## config.mk

```make
export PLATFORM = asap7
export DESIGN_NAME = fc_layer_sequencer
export DESIGN_NICKNAME = d
export VERILOG_FILES = /design/src/rtl/fc_layer_sequencer.sv
export SDC_FILE = /design/constraint.sdc
export NUM_CORES = 1
export LEC_CHECK = 0
export ABC_CLOCK_PERIOD_IN_PS = 485
export BUFFER_PORTS_ARGS = -buffer_cell BUFx4_ASAP7_75t_R
export CAP_MARGIN = 5
export CORE_MARGIN = 2
export CORE_UTILIZATION = 52
export CORNER = TC
export DETAILED_ROUTE_END_ITERATION = 7
export GPL_TIMING_DRIVEN = 0
export PLACE_DENSITY = 0.73
export SETUP_SLACK_MARGIN = 10.0
export SLEW_MARGIN = 20
export SYNTH_ARGS = -nofsm -noshare
export SYNTH_HDL_FRONTEND = slang
export SYNTH_SLANG_ARGS = --single-unit
export TNS_END_PERCENT = 30
```

## constraint.sdc

```tcl
# times in ps, capacitances in fF
create_clock -name clk -period 485 [get_ports clk]
set_clock_uncertainty 10 [all_clocks]
set_input_delay 97 -clock clk [delete_from_list [all_inputs] [get_ports clk]]
set_output_delay 97 -clock clk [all_outputs]
set_load 5 [all_outputs]
```

## src/rtl/fc_layer_sequencer.sv

```systemverilog
// Purpose : address/tag sequencer for one fully connected layer; streams every (neuron, input) pair, then writes one result per neuron.
// Latency : rd_en from the start edge; mac_en = rd_en + RD_LAT; out_we = mac_last + MAC_LAT; done the cycle after the final out_we.
// Backpressure: hold=1 freezes operand issue (bubble, rd_en=0) while the tag pipeline keeps draining; hold is ignored outside RUN.
// Ports:
//   clk, reset (async, active-low), start, hold         : control inputs
//   busy, done                                          : pass status
//   rd_en, addr_in, addr_w                              : SRAM read issue
//   mac_en, mac_first, mac_last                         : operand-aligned MAC tags
//   out_we, out_addr                                    : accumulator result write
module fc_layer_sequencer #(
  parameter int N_IN    = 784,
  parameter int N_OUT   = 300,
  parameter int AW_IN   = 10,
  parameter int AW_W    = 18,
  parameter int AW_OUT  = 9,
  parameter int W_BASE  = 0,
  parameter int RD_LAT  = 1,
  parameter int MAC_LAT = 1
) (
  input  logic              clk,
  input  logic              reset,
  input  logic              start,
  input  logic              hold,
  output logic              busy,
  output logic              done,
  output logic              rd_en,
  output logic [AW_IN-1:0]  addr_in,
  output logic [AW_W-1:0]   addr_w,
  output logic              mac_en,
  output logic              mac_first,
  output logic              mac_last,
  output logic              out_we,
  output logic [AW_OUT-1:0] out_addr
);

  typedef enum logic [1:0] {IDLE = 2'd0, RUN = 2'd1, DRAIN = 2'd2} state_t;

  // Tag carried with each issued operand pair; all fields are 0 for a bubble.
  typedef struct packed {
    logic              vld;
    logic              first;
    logic              last;
    logic [AW_OUT-1:0] n;
  } tag_t;

  typedef struct packed {
    logic              vld;
    logic [AW_OUT-1:0] n;
  } wr_t;

  localparam logic [AW_IN-1:0]  I_LAST  = AW_IN'(N_IN - 1);
  localparam logic [AW_OUT-1:0] N_LAST  = AW_OUT'(N_OUT - 1);
  localparam logic [AW_W-1:0]   W_FIRST = AW_W'(W_BASE);

  state_t            state;
  // Counters hold the NEXT pair to issue; cnt_w is an offset from W_BASE so
  // every counter sits at 0 while idle and the first issue needs no special case.
  logic [AW_IN-1:0]  cnt_i;
  logic [AW_OUT-1:0] cnt_n;
  logic [AW_W-1:0]   cnt_w;

  tag_t              iss;                 // tag aligned with rd_en
  tag_t              rd_pipe [RD_LAT];    // SRAM read latency
  wr_t               wr_pipe [MAC_LAT];   // MAC result latency
  tag_t              mac_tag;
  wr_t               wr_in;

  logic              issue_go;
  logic              last_pair;
  logic              pass_end;

  assign issue_go  = ((state == IDLE) && start) || ((state == RUN) && !hold);
  assign last_pair = (cnt_i == I_LAST) && (cnt_n == N_LAST);
  assign mac_tag   = rd_pipe[RD_LAT-1];

  always_comb begin
    wr_in = '0;
    if (mac_tag.vld && mac_tag.last) begin
      wr_in.vld = 1'b1;
      wr_in.n   = mac_tag.n;
    end
  end

  // Only neuron N_OUT-1 produces a write with that index, so its write marks the end of the pass.
  assign pass_end = (state == DRAIN) && wr_pipe[MAC_LAT-1].vld &&
                    (wr_pipe[MAC_LAT-1].n == N_LAST);

  assign rd_en     = iss.vld;
  assign mac_en    = mac_tag.vld;
  assign mac_first = mac_tag.first;
  assign mac_last  = mac_tag.last;
  assign out_we    = wr_pipe[MAC_LAT-1].vld;
  assign out_addr  = wr_pipe[MAC_LAT-1].n;

  always_ff @(posedge clk or negedge reset) begin
    if (!reset) begin
      state   <= IDLE;
      busy    <= 1'b0;
      done    <= 1'b0;
      addr_in <= '0;
      addr_w  <= '0;
      cnt_i   <= '0;
      cnt_n   <= '0;
      cnt_w   <= '0;
      iss     <= '0;
      for (int k = 0; k < RD_LAT; k++)  rd_pipe[k] <= '0;
      for (int k = 0; k < MAC_LAT; k++) wr_pipe[k] <= '0;
    end else begin
      done    <= 1'b0;
      iss     <= '0;
      addr_in <= '0;
      addr_w  <= '0;

      if (issue_go) begin
        iss.vld   <= 1'b1;
        iss.first <= (cnt_i == '0);
        iss.last  <= (cnt_i == I_LAST);
        iss.n     <= cnt_n;
        addr_in   <= cnt_i;
        addr_w    <= W_FIRST + cnt_w;
        if (last_pair) begin
          // Clear now so the counters are already 0 when the pass returns to IDLE.
          cnt_i <= '0;
          cnt_n <= '0;
          cnt_w <= '0;
        end else if (cnt_i == I_LAST) begin
          cnt_i <= '0;
          cnt_n <= cnt_n + AW_OUT'(1);
          cnt_w <= cnt_w + AW_W'(1);
        end else begin
          cnt_i <= cnt_i + AW_IN'(1);
          cnt_w <= cnt_w + AW_W'(1);
        end
      end

      case (state)
        IDLE: begin
          if (start) begin
            state <= RUN;
            busy  <= 1'b1;
          end
        end
        RUN: begin
          if (!hold && last_pair) state <= DRAIN;
        end
        DRAIN: begin
          if (pass_end) begin
            state <= IDLE;
            busy  <= 1'b0;
            done  <= 1'b1;
          end
        end
        default: state <= IDLE;
      endcase

      rd_pipe[0] <= iss;
      for (int k = 1; k < RD_LAT; k++)  rd_pipe[k] <= rd_pipe[k-1];
      wr_pipe[0] <= wr_in;
      for (int k = 1; k < MAC_LAT; k++) wr_pipe[k] <= wr_pipe[k-1];
    end
  end

endmodule

```

# Yosys cells after proc, flatten, opt, wreduce, memory -nomap -nowiden
# Index checks and enable logic that the tools add are counted.
totals:
  out_inout_bits: 44
  in_bits: 4
  regBits: 103
  word_cells: 63
classes:
  n_mux: 18
  reduce_logical: 16
  n_addsub: 3
  n_eq_ne: 8
ops:
  columns: ["op", "count"]
  rows:
  - ["$mux W10", 4]
  - ["$mux W18", 2]
  - ["$add A18 B1 Y18 const B", 1]
  - ["$eq A9 B9 Y1 const B", 2]
  - ["$mux W9", 2]
  - ["$mux W12", 1]
  - ["$add A10 B1 Y10 const B", 1]
  - ["$eq A10 B10 Y1 const B", 1]
  - ["$logic_not A10 Y1", 1]
  - ["$add A9 B1 Y9 const B", 1]
  - ["$logic_and A1 B1 Y1", 7]
  - ["$mux W2", 3]
  - ["$pmux W2 S3", 1]
  - ["$reduce_and A3 Y1", 2]
  - ["$mux W1", 4]
  - ["$ne A2 B2 Y1 const B", 2]
  - ["$reduce_bool A2 Y1", 2]
  - ["$eq A2 B1 Y1 const B", 1]
  - ["$eq A2 B2 Y1 const B", 1]
  - ["$logic_not A2 Y1", 1]
  - ["$ne A2 B1 Y1 const B", 1]
  - ["$pmux W1 S2", 1]
  - ["$reduce_and A2 Y1", 1]
  - ["$logic_not A1 Y1", 1]
  - ["$logic_or A1 B1 Y1", 1]

# Longest topological paths before layout
# Gate-level depths: netlist of the first run.
logic_depth:
  word_depth: 5
  ltp_mapped: 7
  mapped_depth_nobuf: 5

# Worst setup path after synthesis of the first run
# OpenSTA, ideal clock, no wires.
synth_path:
  path_type: "register to register"
  start: "register cnt_w[6]"
  end: "register cnt_w[15]"
  t_arrival_ps: 280.4
  n_path_buf: 0
  path_stages_with_launch: 6
  required_time_ps: 454.7
  setup_time_ps: 20.3
  slack_ps: 174.3
  period_less_slack_ps: 310.7
  cell_sequence: "DFFASRHQNx1 OR4x2 OR5x1 OR3x1 OAI21x1 AND3x2"
synth_via:
  elab_chain_len: 2
synth_rtl:
  columns: ["element", "line_no", "source"]
  rows:
  - ["start, declared", "60", "logic [AW_W-1:0] cnt_w;"]
  - ["start signal, assigned", "129", "cnt_w <= cnt_w + AW_W'(1);"]
  - ["start signal, assigned", "132", "cnt_w <= cnt_w + AW_W'(1);"]
  - ["$add A18 B1 Y18", "129, 132", null]
  - ["$mux W18", "121", "if (last_pair) begin"]
# No other way between the ends.
# A chain may end at the register's enable or synchronous reset.

# Worst setup path in the final report of the first run
# Ends and elaborated chain as after synthesis.

==> results of run 1 <==
-- cell families after synthesis --
group,count (synthesis)
other,1
buffers and inverters,86
AND/OR/NAND/NOR,154
AO/OA/AOI/OAI,30
flip-flops,103
XOR/XNOR,15
-- synthesized netlist by cell type --
library cell / instances
OR4x2: 2
NOR2x1: 45
INVx1: 71
TIEHIx1: 1
AO22x1: 1
BUFx2: 10
AND3x2: 2
OR2x2: 7
AND3x1: 24
OA211x2: 4
DFFASRHQNx1: 103
OA21x2: 4
AO21x1: 5
NAND2x1: 12
NOR3x1: 1
AOI21x1: 3
AND5x1: 4
OAI21x1: 13
BUFx3: 4
BUFx4f: 1
AND2x2: 10
XNOR2x2: 4
AND4x1: 4
XOR2x2: 11
OR4x1: 18
OR5x1: 7
OR3x1: 18
-- worst max-delay path: cells and delay by family (launching register included) --
family	cells	cell delay, ps
simple gates	4	203
flops	1	87
compound gates	1	14
-- registers in the layout (all words and copies together), names as in the netlist, 2 cells and up --
register,count
mac_tag,9
addr_in,10
cnt_i,10
cnt_w,18
cnt_n,9
out_addr,9
state,2
iss,11
addr_w,18
-- where the power goes --
group	switching [mW]	internal (mW)	total [mW]
clock network	0.0838	0.0504	0.134
registers	0	0.143	0.143
logic	0.0111	0.00286	0.0140
total	0.0949	0.196	0.291
-- final timing paths --
path | endpoint | from | slack, ps | cells past startpoint
worst min register to register | mac_tag[3]$_DFF_PN0_ | iss[3]$_DFF_PN0_ | 31 | 1
worst min-delay path | addr_w[1]$_DFF_PN0_ | reset | 19 | 1
worst max-delay path | cnt_w[15]$_DFFE_PN0P_ | cnt_w[6]$_DFFE_PN0P_ | 153 | 5
worst max register to register | cnt_w[15]$_DFFE_PN0P_ | cnt_w[6]$_DFFE_PN0P_ | 153 | 5
min in group clk | mac_tag[3]$_DFF_PN0_ | iss[3]$_DFF_PN0_ | 31 | 1
max in group asynchronous | addr_w[15]$_DFF_PN0_ | reset | 371 | 2
-- metal layers --
metal	GRT usage (%)	vias to the layer above
M4	1.81	40
M5	1.96	0
M2	12.1	2104
M7	0	-
M6	0	0
M3	10.7	182
M1	-	1465
-- per-stage QoR --
step	util (%)	setup WS, ps	cells	instance area (um2)	power [mW]
after global routing	65.5	145	636	77.5	0.302
after detailed placement	63.3	143	618	75.0	0.159
after floorplan	-	174	491	67.8	0.154
final	65.5	153	636	77.5	0.291
after global placement	63.3	144	618	75.0	0.159
after CTS	64.8	153	634	76.7	0.291
-- cell type report --
class	count	area [um2]
Clock buffer	11	1.20
Fill cell	617	40.9
Tap cell	80	2.33
Inverter	71	3.11
Buffer	15	1.20
Sequential cell	103	39.0
Timing Repair Buffer	49	5.67
Clock inverter	5	0.496
Multi-Input combinational cell	199	20.0
Tie cell	103	4.51
-- layout by cell type (no fill, tap or decap), drive strengths merged, types with 4 or more instances in the layout --
master / Yosys / final
DFFASRHQN: 103 / 103
TIEHI: 1 / 103
INV: 71 / 76
BUF: 15 / 75
NOR2: 45 / 45
AND3: 26 / 26
OR4: 20 / 20
OR3: 18 / 18
OAI21: 13 / 13
NAND2: 12 / 12
XOR2: 11 / 11
AND2: 10 / 10
OR2: 7 / 7
OR5: 7 / 7
AO21: 5 / 5
OA21: 4 / 4
AND4: 4 / 4
AND5: 4 / 4
XNOR2: 4 / 4
OA211: 4 / 4
==> summary.txt, run 1 <==
STA
  – Fmax: 3010 MHz
  – Worst rel slew slack: 76.3%
  – Fin. Hold Viols: 0
  – Total negative slack: 0 ps
  – Final hold slack: 19.1 ps
  – Tightest Pin Transition: 75.9 ps
  – Unrepaired setup endpoints after global routing: false
  – Period utilization: 68.6%
  – Count of final setup violators: 0
  – Tmin final: 332 ps
  – Pins Over Slew Limit: 0

Detailed routing
  – M3 wire length: 491 um
  – Initial DRC Count: 131
  – DR vias/cell: 5.96
  – DR vias: 3791
  – Final wirelength: 989 um
  – DRC viols: 0
  – Routed len/inst: 1.56 um
  – DRT Pass-1 Iters: 4
  – Post-DRT Antenna Nets: 0
  – Wire length on M4: 72 um
  – Highest routed layer: M5
  – Wire length on M2: 389 um

Setup path
  – Startpoint types: flip-flop
  – CP endpoint kind: flip-flop
  – Critical Path, Cell by Cell: OR4x2 -> OR5x1 -> OR3x1 -> OAI21x1 -> AND3x2
  – CP arrival: 372 ps
  – Critical path's largest stage delay: 87 ps
  – CP max FO: 6
  – WP data required: 524 ps
  – Crit path kind: flip-flop to flip-flop
  – CP max-delay cell: DFFASRHQNx1

Yosys
  – Synth Register Bits: 103
  – Yosys top cell by area: DFFASRHQNx1
  – Post-Syn Instances: 389
  – Sequential-to-total area share from yosys stat: 61.6%
  – Yosys Warn Count: 1
  – Cell variety after synth: 27
  – Area fraction in compound gates after synthesis: 5.22%
  – Xor/xnor cell area share of the yosys netlist: 3.80%
  – Avg Synthesized Cell Area: 0.163 um2
  – Post-synthesis simple-gate area fraction: 22.5%
  – Yosys top cell area share: 61.6%
  – Largest family of logic cells by synthesized area: simple AND/OR/NAND/NOR gates
  – Mapped Area: 63.4 um2
  – Synth top area cells: DFFASRHQNx1 62%, NOR2x1 6.2%, INVx1 4.9%
  – Adder-Cell Fraction of Synth Area: 0%

Clock network
  – Post-CTS Setup Repair Bufs: 0
  – Worst-Skew Late Latency: 66 ps
  – Clk sinks: 103
  – Clock Path Buffers: 2
  – CTS buffer count: 9
  – Number of H-tree levels: 3
  – Hold_buf cts: 0
  – Clk pin slew, worst setup/hold paths: 30 ps
  – Clock Tree Root: BUFx4
  – Post-cts resize count: 0
  – CTS tree: built

Layout
  – Share of layout cells above drive strength 1: 22.3%
  – Antenna diodes: 0
  – Area growth, synth to finish: 22.3%
  – Total Nets Final: 555

Die
  – Die Height: 15.0 um
  – Initial Util: 53.5%
  – Core area: 118 um2
  – Die width: 15.0 um
  – IO Count: 48
  – Die ar.: 226 um2
  – FP Rows: 40

Pwr
  – Power Density: 3750 nW/um2
  – Peak supply drop: 2.71 mV
  – P_leak: 55.6 nW

Global routing
  – GRT overflow: 0
  – Global-route wire length before repair: 1.63 mm
  – Largest net degree at the start of global routing: 104
  – Gr usage total: 5.41%
  – Vias in the first global route: 3462

Placed design
  – Final HPWL DP: 738 um
  – Number of port buffers: 47
  – Final Wtd Congestion: 0.576

Outcome
  – Status: completed

Job
  – MaxCap Viol Count: 0

Hold path
  – Worst hold path type: input pin to async pin
No activity file was read; power rests on OpenSTA's default activity.
==> run 2, diff against run 1 <==
--- a/config.mk
+++ b/config.mk
@@ -5,7 +5,8 @@
 export SDC_FILE = /design/constraint.sdc
 export NUM_CORES = 1
 export LEC_CHECK = 0
-export ABC_CLOCK_PERIOD_IN_PS = 485
+export ABC_AREA = 1
+export ABC_CLOCK_PERIOD_IN_PS = 300
 export BUFFER_PORTS_ARGS = -buffer_cell BUFx4_ASAP7_75t_R
 export CAP_MARGIN = 5
 export CORE_MARGIN = 2
@@ -13,7 +14,7 @@
 export CORNER = TC
 export DETAILED_ROUTE_END_ITERATION = 7
 export GPL_TIMING_DRIVEN = 0
-export PLACE_DENSITY = 0.73
+export PLACE_DENSITY = 0.76
 export SETUP_SLACK_MARGIN = 10.0
 export SLEW_MARGIN = 20
 export SYNTH_ARGS = -nofsm -noshare
==> constraint.sdc (replaced) <==
# times in ps, capacitances in fF
create_clock -name clk -period 300 [get_ports clk]
set_clock_uncertainty 10 [all_clocks]
set_input_delay 60 -clock clk [delete_from_list [all_inputs] [get_ports clk]]
set_output_delay 60 -clock clk [all_outputs]
set_load 5 [all_outputs]
==> summary.txt, run 2 <==
Outcome
  – Status: completed

Pwr
  – Total power: 1.14 mW
  – Power Internal: 702 uW
  – Sw Ratio: 38.6%
  – Switch Pwr: 442 uW
  – Reg power frac: 42.1%
  – Combinational Power Share: 38.2%
  – P_leak: 62.5 nW
  – Clock power frac: 19.6%
  – Peak supply drop: 5.87 mV
  – Power Density: 13000 nW/um2

Setup path
  – Startpoint types: flip-flop
  – WP data required: 340 ps
  – CP max FO: 4
  – Crit path kind: flip-flop to flip-flop
  – CP endpoint kind: flip-flop
  – CP arrival: 322 ps
  – Setup slack, reg-to-reg: 18 ps

Placed design
  – Dpl ws: -20.0 ps
  – Placed Instance Area: 82.0 um2
  – Final Wtd Congestion: 0.540
  – Number of port buffers: 47
  – Final HPWL DP: 844 um

Clock network
  – Clock Tree Root: BUFx4
  – CTS buffer count: 9
  – Clk pin slew, worst setup/hold paths: 29 ps
  – Clock Path Buffers: 2
  – CTS tree: built
  – Number of H-tree levels: 3
  – Worst-Skew Late Latency: 67 ps
  – Clk sinks: 103

Layout
  – Total Nets Final: 663
  – Regs by FF count: addr_w (18), cnt_w (18), iss (11)
  – Share of layout cells above drive strength 1: 25.3%
  – Area growth, synth to finish: 25.7%
  – Most frequent cells in the layout: 103 x DFFASRHQNx1, 103 x TIEHIx1, 95 x INVx1
  – Final core utilization: 67.4%
  – Antenna diodes: 0
  – Design area: 88.3 um2

Detailed routing
  – Initial DRC Count: 94
  – DR vias/cell: 5.56
  – DRT Pass-1 Iters: 2
  – Routed len/inst: 1.51 um
  – Post-DRT Antenna Nets: 0
  – DRC viols: 0
  – Final wirelength: 1.13 mm
  – M3 wire length: 587 um
  – Wire length on M2: 407 um
  – Wire length on M4: 95 um
  – DR vias: 4157

STA
  – Worst rel slew slack: 79.1%
  – Period utilization: 94.1%
  – Fin. Hold Viols: 0
  – Total negative slack: 0 ps
  – Worst Setup Slack, final: 17.8 ps
  – Fmax: 3540 MHz
  – Tmin final: 282 ps
  – Pins Over Slew Limit: 0
  – Count of final setup violators: 0
  – Tightest Pin Transition: 67.0 ps
  – Unrepaired setup endpoints after global routing: true

Yosys
  – Avg Synthesized Cell Area: 0.152 um2
  – Synth Register Bits: 103
  – Synth cell count leaders: 103 x DFFASRHQNx1, 96 x INVx1, 76 x NOR2x1
  – Yosys top cell area share: 55.6%
  – Cell variety after synth: 30
  – Yosys top cell by area: DFFASRHQNx1
  – Synth Flop Type: DFFASRHQNx1
  – Asr flop ratio synth: 100%
  – Mapped Area: 70.2 um2
  – Area fraction in compound gates after synthesis: 5.52%
  – Sequential-to-total area share from yosys stat: 55.6%
  – Largest family of logic cells by synthesized area: simple AND/OR/NAND/NOR gates
  – Count leader, synth: DFFASRHQNx1
  – Xor/xnor cell area share of the yosys netlist: 2.28%
  – Post-Syn Instances: 463
  – Post-synthesis simple-gate area fraction: 28.6%
  – Yosys Warn Count: 1
  – Synth top area cells: DFFASRHQNx1 56%, NOR2x1 9.5%, INVx1 6.0%
  – Adder-Cell Fraction of Synth Area: 0%

Hold path
  – Worst hold path type: input pin to async pin

Die
  – Die width: 15.6 um
  – FP Rows: 42
  – Core area: 131 um2
  – IO Count: 48
  – Initial Util: 53.6%
  – Die Height: 15.6 um
  – Die ar.: 244 um2

Global routing
  – GRT overflow: 0
  – Global-route wire length before repair: 1.85 mm
  – Vias in the first global route: 3904
  – Largest net degree at the start of global routing: 104
  – Gr usage total: 5.80%

Job
  – MaxCap Viol Count: 0
[run 2: power by group through the flow]
stage | Combinational, mW | Clock, mW | Sequential, mW
final | 0.437 | 0.224 | 0.482
after global routing | 0.459 | 0.240 | 0.487
after CTS | 0.401 | 0.228 | 0.483
after detailed placement | 0.372 | 0 | 0.503
after global placement | 0.368 | 0 | 0.501
after floorplan | 0.292 | 0 | 0.493
[run 2: path summary, 6_finish.rpt]
path	to	depth (start not counted)	from
max	cnt_n[4]$_DFFE_PN0P_	8	state[1]$_DFFE_PN0P_
min	addr_w[13]$_DFF_PN0_	3	reset
max reg2reg	cnt_n[4]$_DFFE_PN0P_	8	state[1]$_DFFE_PN0P_
min reg2reg	mac_tag[1]$_DFF_PN0_	1	iss[1]$_DFF_PN0_
max in group asynchronous	iss[3]$_DFF_PN0_	4	reset
min in group clk	mac_tag[1]$_DFF_PN0_	1	iss[1]$_DFF_PN0_
[run 2: kinds of logic after synthesis]
logic type / Yosys count
compound gates: 33
xor+xnor: 10
buf+inv: 108
flops: 103
other cells: 1
simple gates: 208
[run 2: what timing repair did]
item | CTS | global route
hold buffers | 0 | 3
hold endpoints to repair | 0 | 18
gates cloned | 0 | 1
setup buffers | 13 | 17
endpoints found under the setup margin | 62 | 21
pin swaps | 2 | 6
gates resized for setup | 1 | 9
[run 2: per-layer routing]
metal  vias up  track usage (%)  share of wire (%)
M7           -                0                  0
M6           0                0                  0
M5           0             2.26                3.4
M4          36             1.73                8.4
M3         202             11.9                 52
M2        2255             12.5                 36
M1        1664                -                  -
[run 2: cell type report]
cell class / instances / area, um2
plain buffers: 8 / 1.04
clock buffers: 12 / 1.44
clock inverters: 4 / 0.335
fillers: 665 / 42.8
inverters: 100 / 4.53
multi-input cells: 251 / 26.2
flip-flops and latches: 103 / 39.0
well taps: 84 / 2.45
tie cells: 103 / 4.51
repair buffers: 83 / 8.78
[run 2: worst max-delay path, stage by stage (launching register included)]
cell and delay (ps):
DFFASRHQNx1 64, BUFx6f 25, INVx4 11, NOR2x2 14
NAND2x1 23, AOI21x1 30, NAND2x2 30, NOR2x1 20
XOR2x2 35
[run 2: stage by stage]
step | std cells | hold slack [ps]
after floorplan | 565 | 28.8
final | 748 | 14.2
after global placement | 696 | 36.7
after CTS | 725 | 29.2
after global routing | 748 | 10.7
after detailed placement | 696 | 36.9
